--- src/rtl/alu_serial_seq.sv ---
// alu_serial_seq: bit-serial sequencer around one external ALU bit slice.
//
// Runs a WIDTH-bit operation through a single-bit slice, LSB first, one bit per
// clock. The ripple carry lives in a flop between cycles and the result word is
// assembled in a shift register.
//
// Ports:
//   clk, rst_n              rising-edge clock, asynchronous active-low reset
//   start, op, a_in, b_in   request, opcode and operands (captured in IDLE)
//   slice_a/b/cin/c         operand bits, carry and opcode driven to the slice
//   slice_f, slice_cout     slice function and carry outputs
//   result, carry_out, zero assembled result and flags, held until next start
//   busy, done              busy in RUN/DONE, done pulses for one cycle
//
// Optional feature macro: ALU_SERIAL_OVF_EN adds a signed-overflow output
// (overflow) for add/sub.

module alu_serial_seq #(
  parameter int unsigned WIDTH = 8
) (
  input  logic             clk,
  input  logic             rst_n,
  input  logic             start,
  input  logic [2:0]       op,
  input  logic [WIDTH-1:0] a_in,
  input  logic [WIDTH-1:0] b_in,
  output logic             slice_a,
  output logic             slice_b,
  output logic             slice_cin,
  output logic [2:0]       slice_c,
  input  logic             slice_f,
  input  logic             slice_cout,
  output logic [WIDTH-1:0] result,
  output logic             carry_out,
  output logic             zero,
`ifdef ALU_SERIAL_OVF_EN
  output logic             overflow,
`endif
  output logic             busy,
  output logic             done
);

  localparam int unsigned CntW = (WIDTH > 1) ? $clog2(WIDTH) : 1;

  typedef enum logic [1:0] {StIdle, StRun, StDone} state_e;

  state_e           state_q, state_d;
  logic [WIDTH-1:0] a_sh_q, a_sh_d;
  logic [WIDTH-1:0] b_sh_q, b_sh_d;
  logic [WIDTH-1:0] result_q, result_d;
  logic [2:0]       op_q, op_d;
  logic             carry_q, carry_d;
  logic [CntW-1:0]  cnt_q, cnt_d;
  logic             carry_out_q, carry_out_d;
  logic             zero_q, zero_d;
  logic             arith;
`ifdef ALU_SERIAL_OVF_EN
  logic             ovf_q, ovf_d;
`endif

  // Only add (000) and sub (001) produce a meaningful carry.
  assign arith = (op_q[2:1] == 2'b00);

  always_comb begin
    state_d     = state_q;
    a_sh_d      = a_sh_q;
    b_sh_d      = b_sh_q;
    result_d    = result_q;
    op_d        = op_q;
    carry_d     = carry_q;
    cnt_d       = cnt_q;
    carry_out_d = carry_out_q;
    zero_d      = zero_q;
`ifdef ALU_SERIAL_OVF_EN
    ovf_d       = ovf_q;
`endif
    unique case (state_q)
      StIdle: begin
        if (start) begin
          a_sh_d      = a_in;
          b_sh_d      = b_in;
          op_d        = op;
          // Subtract is a + ~b + 1: the +1 enters as the initial carry.
          carry_d     = (op == 3'b001);
          cnt_d       = '0;
          carry_out_d = 1'b0;
          zero_d      = 1'b0;
`ifdef ALU_SERIAL_OVF_EN
          ovf_d       = 1'b0;
`endif
          state_d     = StRun;
        end
      end
      StRun: begin
        result_d = {slice_f, result_q[WIDTH-1:1]};
        carry_d  = slice_cout;
        a_sh_d   = a_sh_q >> 1;
        b_sh_d   = b_sh_q >> 1;
        cnt_d    = cnt_q + CntW'(1);
        if (cnt_q == CntW'(WIDTH - 1)) begin
          // Last bit: flags latch here so they are valid throughout DONE.
          carry_out_d = arith & slice_cout;
          zero_d      = (result_d == '0);
`ifdef ALU_SERIAL_OVF_EN
          // carry_q is the carry into the MSB at this edge.
          ovf_d       = arith & (carry_q ^ slice_cout);
`endif
          state_d     = StDone;
        end
      end
      StDone: state_d = StIdle;
      default: state_d = StIdle;
    endcase
  end

  always_ff @(posedge clk or negedge rst_n) begin
    if (!rst_n) begin
      state_q     <= StIdle;
      a_sh_q      <= '0;
      b_sh_q      <= '0;
      result_q    <= '0;
      op_q        <= '0;
      carry_q     <= 1'b0;
      cnt_q       <= '0;
      carry_out_q <= 1'b0;
      zero_q      <= 1'b0;
`ifdef ALU_SERIAL_OVF_EN
      ovf_q       <= 1'b0;
`endif
    end else begin
      state_q     <= state_d;
      a_sh_q      <= a_sh_d;
      b_sh_q      <= b_sh_d;
      result_q    <= result_d;
      op_q        <= op_d;
      carry_q     <= carry_d;
      cnt_q       <= cnt_d;
      carry_out_q <= carry_out_d;
      zero_q      <= zero_d;
`ifdef ALU_SERIAL_OVF_EN
      ovf_q       <= ovf_d;
`endif
    end
  end

  // Slice inputs are forced to 0 outside RUN so the slice sees a quiet bus.
  assign slice_a   = (state_q == StRun) & a_sh_q[0];
  assign slice_b   = (state_q == StRun) & b_sh_q[0];
  assign slice_cin = (state_q == StRun) & carry_q;
  assign slice_c   = (state_q == StRun) ? op_q : 3'b000;

  assign result    = result_q;
  assign carry_out = carry_out_q;
  assign zero      = zero_q;
`ifdef ALU_SERIAL_OVF_EN
  assign overflow  = ovf_q;
`endif
  assign busy      = (state_q == StRun) || (state_q == StDone);
  assign done      = (state_q == StDone);

endmodule

--- config.mk ---
export PLATFORM = asap7
export DESIGN_NAME = alu_serial_seq
export DESIGN_NICKNAME = d
export VERILOG_FILES = /design/src/rtl/alu_serial_seq.sv
export SDC_FILE = /design/constraint.sdc
export NUM_CORES = 1
export LEC_CHECK = 0
export BUFFER_PORTS_ARGS = -buffer_cell BUFx2_ASAP7_75t_R
export CAP_MARGIN = 10
export CORE_ASPECT_RATIO = 1.4
export CORE_MARGIN = 2.5
export CORE_UTILIZATION = 35
export CORNER = TC
export DETAILED_ROUTE_END_ITERATION = 10
export MAX_ROUTING_LAYER = M5
export PLACE_DENSITY = 0.55
export SYNTH_ARGS = -nofsm -noshare
export SYNTH_HDL_FRONTEND = slang
export SYNTH_SLANG_ARGS = --single-unit
--- constraint.sdc ---
# times in ps, capacitances in fF
create_clock -name clk -period 292 [get_ports clk]
set_input_delay 58.4 -clock clk [delete_from_list [all_inputs] [get_ports clk]]
set_output_delay 58.4 -clock clk [all_outputs]
set_load 1 [all_outputs]
==> flow_metrics.tcl, run 1 <==
set metrics [dict create \
    die_h_um 15.33 \
    yosys_most_used_dff "DFFASRHQNx1" \
    peakVddDrop_v 0.003512 \
    yosysUniqueCellTypes 23 \
    m2_length_um 204 \
    worstSkewPairLatency_ps 52 \
    whs_path_depth 2 \
    syn-cell-area_um2 26.65 \
    regToRegSetupSlack_ps 40 \
    htreeDepth 2 \
    status "finished, final reports clean" \
    rows 37 \
    hpwl_um 450.9 \
    initial_utilization 0.3660 \
    cp_data_arrival_time_ps 226 \
    overflow 0 \
    worst_pin_slew_ps 161.3 \
    m4_length_um 58 \
    fin_setup_tns_ps 0 \
    hold_start "a_in[7]" \
    hp-class "in2reg" \
    post-route-period-util 0.9735 \
    num_vias 1978 \
    layout_min_cycle_time_ps 284.3 \
    track_usage 0.05151 \
    r2r_start "state_q[0]" \
    leakage_nw 23.25 \
    grt_max_degree 36 \
    slew_headroom 0.4959 \
    setup_viol 0 \
    crit_type "reg2out" \
    wl_um 630 \
    layout.cells.non_filler 349 \
    final_core_util 0.4785 \
    cts_tree "built" \
    ys_seq_area_frac 0.4978 \
    io_buffer_count 41 \
    dr_wl_m3_um 323 \
    grt_pass1_vias 1808 \
    cp-start-kind "register" \
    num_antenna_cells 0 \
    io_pins 42 \
    cp-end-kind "output pin" \
    grt_pass1_wl_um 934 \
    clock_sinks 35 \
    synth_commonest_cells "DFFASRHQNx1 (35), INVx1 (29), OR3x1 (22), NOR2x1 (14), OA211x2 (14)" \
    cts.root.buffer_cell "BUFx2" \
    synth.top_cell.area_share 0.4978 \
    worst_r2r_endpoint "a_sh_q[3]" \
    place_inst 325 \
    die_w_um 12.38 \
    drtPass1Iterations 3 \
    cap_violations 0 \
    clkSlewWorstSetupHoldPaths_ps 33 \
    hold_viol 0 \
    drive_gt1_frac 0.3709 \
    nets 299 \
    crit_path_max_fanout 9 \
    die_area_um2 189.6 \
    synth-async-reset-ratio 1.000 \
    maxSlewViolCount 0 \
    powerDensity_nw_per_um2 23220 \
    hold_slack_ps 20.74 \
    wl_per_cell_um 1.805 \
    numCtsBuffers 5 \
    yosysMostFrequentCell "DFFASRHQNx1" \
    cts.path.max_buffers 2 \
    syn_inst 183 \
    required_ps 234 \
    holdPathEnd "a_sh_q[7]" \
    syn_area_per_cell_um2 0.1456 \
    reg2reg_depth 5 \
    drt-initial-drc-count 53 \
    synth_largest_area_cell "DFFASRHQNx1" \
    antenna_left 0 \
    crit_start "state_q[0]" \
    ys_ff_latch 35 \
    ys_warn_count 1 \
    via_per_inst 5.668 \
    rsz0062_at_grt "yes" \
    clock.fmax_mhz 3518 \
    fp.coreArea_um2 72.83 \
    skew_ps 4.694 \
    place.gp.congestion 0.5726 \
    drc 0 \
    yosys-top-cells-area "DFFASRHQNx1 (50%), OR3x1 (7.2%), OA211x2 (6.1%), AOI21x1 (5.7%), INVx1 (4.8%)" \
    syn2layout_area_growth_pct 30.75 \
]
==> state kept, by name, summed over array words and instances (netlist names) <==
| name | cells |
|---|---|
| op_q | 3 |
| cnt_q | 3 |
| carry_out | 1 |
| zero | 1 |
| carry_q | 1 |
| result | 8 |
| b_sh_q | 8 |
| a_sh_q | 8 |
| state_q | 2 |
==> where the power goes <==
group          internal (W)   total, W  switching, W
logic              0.000238   0.000435      0.000197
clock network     0.0000431  0.0000888     0.0000457
registers          0.000234   0.000286     0.0000513
total              0.000515   0.000809      0.000294
==> what timing repair did <==
action / in CTS / in global routing
hold endpoints to repair: 0 / 0
setup buffers: 2 / 13
gates resized for setup: 1 / 10
gates cloned: 0 / 2
setup endpoints to repair: 8 / 8
pin swaps: 0 / 4
hold buffers: 0 / 0
==> worst max-delay path, stage by stage, from the launching register on <==
cell and delay, ps:
DFFASRHQNx1 78, INVx3 21, NAND2x2 32, NOR2x1 17, BUFx2 22
==> cell type report <==
cell class	instances	area, um^2
timing repair inverter	1	0.08748
timing repair buffer	62	5.045
clock buffer	7	0.7436
multi-input combinational	104	10.53
tie	35	1.531
fill	453	37.98
inverter	31	1.487
tap	74	2.158
sequential	35	13.27
==> worst max path at each step <==
stage / endpoint / cells past startpoint / slack [ps]
2_1_floorplan: busy / 4 / 53
3_3_place_gp: busy / 4 / 41
3_5_place_dp: busy / 4 / 38
4_1_cts: slice_c[0] / 4 / -24
5_1_grt: slice_c[0] / 4 / -6
6_report: slice_c[0] / 4 / 8
==> placed cells by master, fill, tap and decap left out, types with 2 or more instances in the layout <==
| cell | n |
|---|---|
| BUFx2 | 43 |
| DFFASRHQNx1 | 35 |
| TIEHIx1 | 35 |
| INVx1 | 29 |
| OR3x1 | 22 |
| BUFx3 | 21 |
| NOR2x1 | 14 |
| OA211x2 | 14 |
| AOI21x1 | 13 |
| OA21x2 | 12 |
| AO21x1 | 12 |
| AND3x1 | 5 |
| AO22x1 | 3 |
| BUFx6f | 3 |
| AND2x4 | 2 |
==> layer usage <==
layer | vias to the layer above | GRT usage | part of all wire
M7 | - | - | 0
M3 | 103 | 0.08051 | 0.51
M1 | 758 | - | -
M5 | 0 | 0.02210 | 0.070
M6 | 0 | - | 0
M4 | 36 | 0.01872 | 0.092
M2 | 1081 | 0.07209 | 0.32
==> kinds of logic (layout without fill, tap and decap cells) <==
| family | after synthesis | after routing | share of synthesized area |
|---|---|---|---|
| AO/OA/AOI/OAI | 56 | 56 | 0.2292 |
| buffers and inverters | 43 | 101 | 0.1121 |
| flip-flops | 35 | 35 | 0.4978 |
| other | 1 | 35 | 0.001641 |
| AND/OR/NAND/NOR | 48 | 48 | 0.1592 |
==> through the flow <==
| step | cell area, um^2 | power (W) | setup slack [ps] |
|---|---|---|---|
| final | 34.85 | 0.0008090 | 7.732 |
| after global routing | 34.85 | 0.0008432 | -5.824 |
| after CTS | 33.26 | 0.0007655 | -24.31 |
| after detailed placement | 32.28 | 0.0006744 | 37.91 |
| after global placement | 32.28 | 0.0006733 | 40.59 |
| after floorplan | 28.14 | 0.0006085 | 53.37 |
Power figures use the tool's default switching activity.
==> inputs of run 2 (changes only) <==
--- a/config.mk
+++ b/config.mk
@@ -14,6 +14,8 @@
 export DETAILED_ROUTE_END_ITERATION = 10
 export MAX_ROUTING_LAYER = M5
 export PLACE_DENSITY = 0.55
+export SETUP_SLACK_MARGIN = 10.0
+export SLEW_MARGIN = 20
 export SYNTH_ARGS = -nofsm -noshare
 export SYNTH_HDL_FRONTEND = slang
 export SYNTH_SLANG_ARGS = --single-unit
==> run 2 against run 1 <==
  * Setup slack better by 2.1 ps
  * Combinational power up 0.9%
  * Global-route usage up 0.20 points
  * Sequential share of layout area down 0.36 points
  * Critical path type unchanged
==> flow_metrics.tcl, run 2 (same netlist as run 1, synthesis figures left out) <==
set metrics [dict create \
    drt-initial-drc-count 82 \
    status "finished, final reports clean" \
    nets 303 \
    cts.path.max_buffers 2 \
    final_common_cell "BUFx2" \
    swShare 0.3655 \
    syn2layout_area_growth_pct 32.00 \
    drive_gt1_frac 0.3763 \
    cts_tree "built" \
    hold_viol 0 \
    worst_pin_slew_ps 158.9 \
    critPathMaxStageDelay_ps 81 \
    crit_path_max_fanout 7 \
    track_usage 0.05346 \
    required_ps 234 \
    mostFrequentLayoutCells "BUFx2 (40), DFFASRHQNx1 (35), TIEHIx1 (35), INVx1 (29), BUFx3 (26)" \
    p_seq_frac 0.351 \
    cp-start-kind "register" \
    clock.fmax_mhz 3545 \
    intPower_w 0.0005171 \
    hold_slack_ps 20.61 \
    worstSkewPairLatency_ps 53 \
    crit_type "reg2out" \
    p_switching_w 0.0002978 \
    num_vias 2019 \
    slowest_stage "DFFASRHQNx1" \
    initial_utilization 0.3660 \
    layout.cells.non_filler 353 \
    post-route-period-util 0.9662 \
    die_w_um 12.38 \
    via_per_inst 5.720 \
    die_area_um2 189.6 \
    leakage_nw 24.03 \
    rsz0062_at_grt "yes" \
    hpwl_um 450.9 \
    grt_pass1_vias 1859 \
    io_buffer_count 41 \
    cp_data_arrival_time_ps 224 \
    cp-end-kind "output pin" \
    wl_um 655 \
    cap_violations 0 \
    peakVddDrop_v 0.003451 \
    grt_pass1_wl_um 971 \
    fill_cells 449 \
    overflow 0 \
    clkSlewWorstSetupHoldPaths_ps 33 \
    crit_buf_inv 2 \
    seq_area_um2 13.27 \
    rows 37 \
    powerDensity_nw_per_um2 23160 \
    cpLargestDelayFamily "flip-flops" \
    crit_chain "INVx3, AND2x4, OR2x2, BUFx3" \
    setup_viol 0 \
    multi_input_area_um2 10.56 \
    numCtsBuffers 5 \
    die_h_um 15.33 \
    slew_headroom 0.5034 \
    num_antenna_cells 0 \
    drtPass1Iterations 2 \
    maxSlewViolCount 0 \
    comb_power_share 0.539 \
    fp.coreArea_um2 72.83 \
    cts.root.buffer_cell "BUFx2" \
    drc 0 \
    antenna_left 0 \
    io_pins 42 \
    skew_ps 4.407 \
    clock_sinks 35 \
    layout_min_cycle_time_ps 282.1 \
    clkPwrFrac 0.110 \
    hp-class "in2reg" \
    wl_per_cell_um 1.856 \
    grt_max_degree 36 \
    place.gp.congestion 0.5726 \
    place_inst 325 \
    htreeDepth 2 \
]
==> run 2: cell count changes in the layout (fill, tap and decap cells not counted) <==
cell	before	now
BUFx3	21	26
AND2x4	2	1
AND2x2	0	1
INVx4	1	2
NAND2x1	1	2
BUFx2	43	40
==> run 2: area by class of cell <==
cell class	count	share of cell area
sequential	35	0.3771
multi-input combinational	105	0.3000
clock buffer	7	0.02114
timing repair inverter	2	0.004973
tap	74	0.06133
timing repair buffer	64	0.1496
inverter	31	0.04227
tie	35	0.04351
==> run 2: routing by layer <==
metal	wire, um	share of wire	track usage	vias up
M1	-	-	-	767
M2	221	0.34	0.07546	1119
M3	329	0.50	0.08419	99
M4	57	0.087	0.01872	34
M5	46	0.070	0.02210	0
M6	0	0	-	0
M7	0	0	-	-
==> run 2: path summary, 6_finish.rpt <==
check,startpoint,to,slack (ps),cells after the start
max reg2reg,state_q[1],a_sh_q[3],35,6
max in group asynchronous,rst_n,b_sh_q[2],228,1
max,state_q[0],busy,10,4
min in group asynchronous,rst_n,b_sh_q[0],28,1
min reg2reg,a_sh_q[6],a_sh_q[6],54,1
min,a_in[7],a_sh_q[7],21,2
==> run 2: worst reg2reg max path, stage by stage (launching register included) <==
cell and delay (ps):
DFFASRHQNx1 69, BUFx6f 28, BUFx3 21, BUFx3 17, OAI21x1 40, BUFx3 47, AOI21x1 17
==> run 2: timing repair <==
action | 4_1_cts | 5_1_grt
hold buffers | 0 | 0
endpoints found under the setup margin | 8 | 7
gates cloned | 2 | 2
setup buffers | 7 | 10
pin swaps | 1 | 3
resized for setup | 6 | 7
==> run 2: power groups by stage <==
stage	Sequential [W]	Combinational (W)	Clock, W
floorplan	0.000284	0.000324	0
global route	0.000290	0.000463	0.0000950
global placement	0.000290	0.000383	0
finish	0.000286	0.000439	0.0000899
detailed placement	0.000290	0.000384	0
CTS	0.000286	0.000411	0.0000909
==> run 2: per-stage QoR <==
stage | TNS [ps] | setup WS, ps | utilization | power [W] | cell area (um^2)
floorplan | 0 | 53.37 | - | 0.0006085 | 28.14
global placement | 0 | 40.59 | 0.4432 | 0.0006733 | 32.28
detailed placement | 0 | 37.91 | 0.4432 | 0.0006744 | 32.28
CTS | 0 | 2.974 | 0.4673 | 0.0007881 | 34.03
global route | -0.2061 | -0.1766 | 0.4831 | 0.0008485 | 35.18
finish | 0 | 9.882 | 0.4831 | 0.0008149 | 35.18
==> inputs of run 3 (changes only) <==
--- a/config.mk
+++ b/config.mk
@@ -7,7 +7,7 @@
 export LEC_CHECK = 0
 export BUFFER_PORTS_ARGS = -buffer_cell BUFx2_ASAP7_75t_R
 export CAP_MARGIN = 10
-export CORE_ASPECT_RATIO = 1.4
+export CORE_ASPECT_RATIO = 1.25
 export CORE_MARGIN = 2.5
 export CORE_UTILIZATION = 35
 export CORNER = TC
==> run 3 against run 2 <==
  * Sequential cell count is the same
  * Sequential power is essentially flat
  * Clock power shrank 4.1%
  * Worst hold slack lost 1.5 ps
  * Core utilization shrank 0.70 points
  * Global-route usage grew 0.059 points
  * Non-clock buffer count shrank 3
  * Clock-buffer cell count is the same
  * Combinational power shrank 2%
  * Via count shrank 1.5%
  * Final cell count shrank 2.0%
  * Final area shrank 1.2%
  * Largest cell class unchanged
==> flow_metrics.tcl, run 3 (same netlist as run 1, synthesis figures left out) <==
set metrics [dict create \
    antenna_left 0 \
    status "finished, final reports clean" \
    cts_tree "built" \
    drive_gt1_frac 0.3696 \
    m4_usage 0.01894 \
    drtPass1Iterations 2 \
    via_per_inst 5.749 \
    rsz0062_at_grt "yes" \
    power.total_w 0.0008010 \
    crit_buf_inv 3 \
    powerDensity_nw_per_um2 23050 \
    m2_usage 0.09010 \
    num_antenna_cells 0 \
    initial_utilization 0.3652 \
    place_inst 321 \
    syn2layout_area_growth_pct 30.36 \
    clock_sinks 35 \
    grt_use_m3 0.07547 \
    cap_violations 0 \
    layout_min_cycle_time_ps 291.0 \
    cp-endpoint "slice_c[0]" \
    worst_pin_slew_ps 170.6 \
    io_pins 42 \
    pre_cts_slack_ps 37.81 \
    required_ps 234 \
    die_h_um 14.76 \
    fp.coreArea_um2 72.97 \
    rows 35 \
    hpwl_um 429.2 \
    fin_setup_tns_ps 0 \
    grt_pass1_vias 1871 \
    slew_headroom 0.4670 \
    wl_um 636 \
    cp-start-kind "register" \
    grt_pass1_wl_um 994 \
    cp_data_arrival_time_ps 233 \
    cp.depth 5 \
    top_usage_layer "M2" \
    clkSlewWorstSetupHoldPaths_ps 35 \
    cp-end-kind "output pin" \
    skew_ps 4.853 \
    mostFrequentLayoutCells "BUFx2 (42), DFFASRHQNx1 (35), TIEHIx1 (35), INVx1 (29)" \
    worst_r2r_endpoint "b_sh_q[3]" \
    die_w_um 12.81 \
    crit_start "state_q[0]" \
    num_vias 1989 \
    track_usage 0.05406 \
    layout.cells.non_filler 346 \
    io_buffer_count 41 \
    hold_viol 0 \
    die_area_um2 189.0 \
    cpLargestDelayFamily "flip-flops" \
    regToRegSetupSlack_ps 24 \
    reg2reg_depth 7 \
    clock.fmax_mhz 3437 \
    maxSlewViolCount 0 \
    drt-initial-drc-count 77 \
    grt_max_degree 36 \
    critPathMaxStageDelay_ps 79 \
    htreeDepth 2 \
    setup_viol 0 \
    slowest_stage "DFFASRHQNx1" \
    crit_type "reg2out" \
    post-route-period-util 0.9964 \
    drc 0 \
    cts_hold_buf 0 \
    crit_path_max_fanout 5 \
    crit_chain "INVx3, BUFx6f, NAND2x2, NOR2x1, BUFx3" \
    final_area_um2 34.74 \
    cts.path.max_buffers 2 \
    leakage_nw 23.45 \
    final_common_cell "BUFx2" \
    place.gp.congestion 0.5446 \
    wl_per_cell_um 1.838 \
    worstSkewPairLatency_ps 53 \
    r2r_start "state_q[1]" \
    nets 299 \
    peakVddDrop_v 0.004031 \
    overflow 0 \
    final.setup.worst_slack_ps 1.046 \
    dpl-instance-area_um2 32.11 \
    fill_cells 425 \
    hp-class "in2reg" \
    numCtsBuffers 5 \
    cts.root.buffer_cell "BUFx2" \
]
==> run 3: final cells by class <==
cell class              count  area (um^2)  area share
flip-flops and latches     35        13.27      0.3819
multi-input cells         105        10.61      0.3055
repair buffers             61        4.986      0.1435
well taps                  70        2.041     0.05875
tie cells                  35        1.531     0.04406
inverters                  31        1.487     0.04280
clock buffers               7       0.6415     0.01846
clock inverters             1      0.08748    0.002518
repair inverters            1      0.08748    0.002518
==> run 3: routing by layer <==
layer / vias to the layer above / wire (um)
M2: 1114 / 251
M1: 760 / -
M7: - / 0
M4: 26 / 57
M3: 89 / 289
M5: 0 / 37
M6: 0 / 0
==> run 3: worst min-delay path by stage <==
stage,start,slack (ps),cells past startpoint,to
global placement,b_sh_q[3],57,1,b_sh_q[3]
floorplan,rst_n,37,0,a_sh_q[0]
CTS,b_in[7],17,2,b_sh_q[7]
detailed placement,a_sh_q[6],57,1,a_sh_q[6]
global route,a_in[7],14,2,a_sh_q[7]
finish,b_in[7],19,2,b_sh_q[7]
==> run 3: metrics by stage <==
stage / utilization / hold WS (ps)
after floorplan: - / 37.24
after global placement: 0.4400 / 56.75
after detailed placement: 0.4400 / 57.11
after CTS: 0.4725 / 17.38
after global routing: 0.4761 / 13.53
final: 0.4761 / 19.14
==> run 3: repair_timing <==
item	in CTS	in global routing
pin swaps	2	1
gates resized for setup	13	0
setup endpoints to repair	8	7
setup buffers	11	3
gates cloned	3	0
==> run 3: report_power, final <==
| group | total (W) | switching (W) | internal, W | leakage, nW |
|---|---|---|---|---|
| clock network | 0.0000862 | 0.0000495 | 0.0000367 | 0.819 |
| registers | 0.000284 | 0.0000497 | 0.000234 | 6.10 |
| logic | 0.000431 | 0.000199 | 0.000232 | 16.5 |
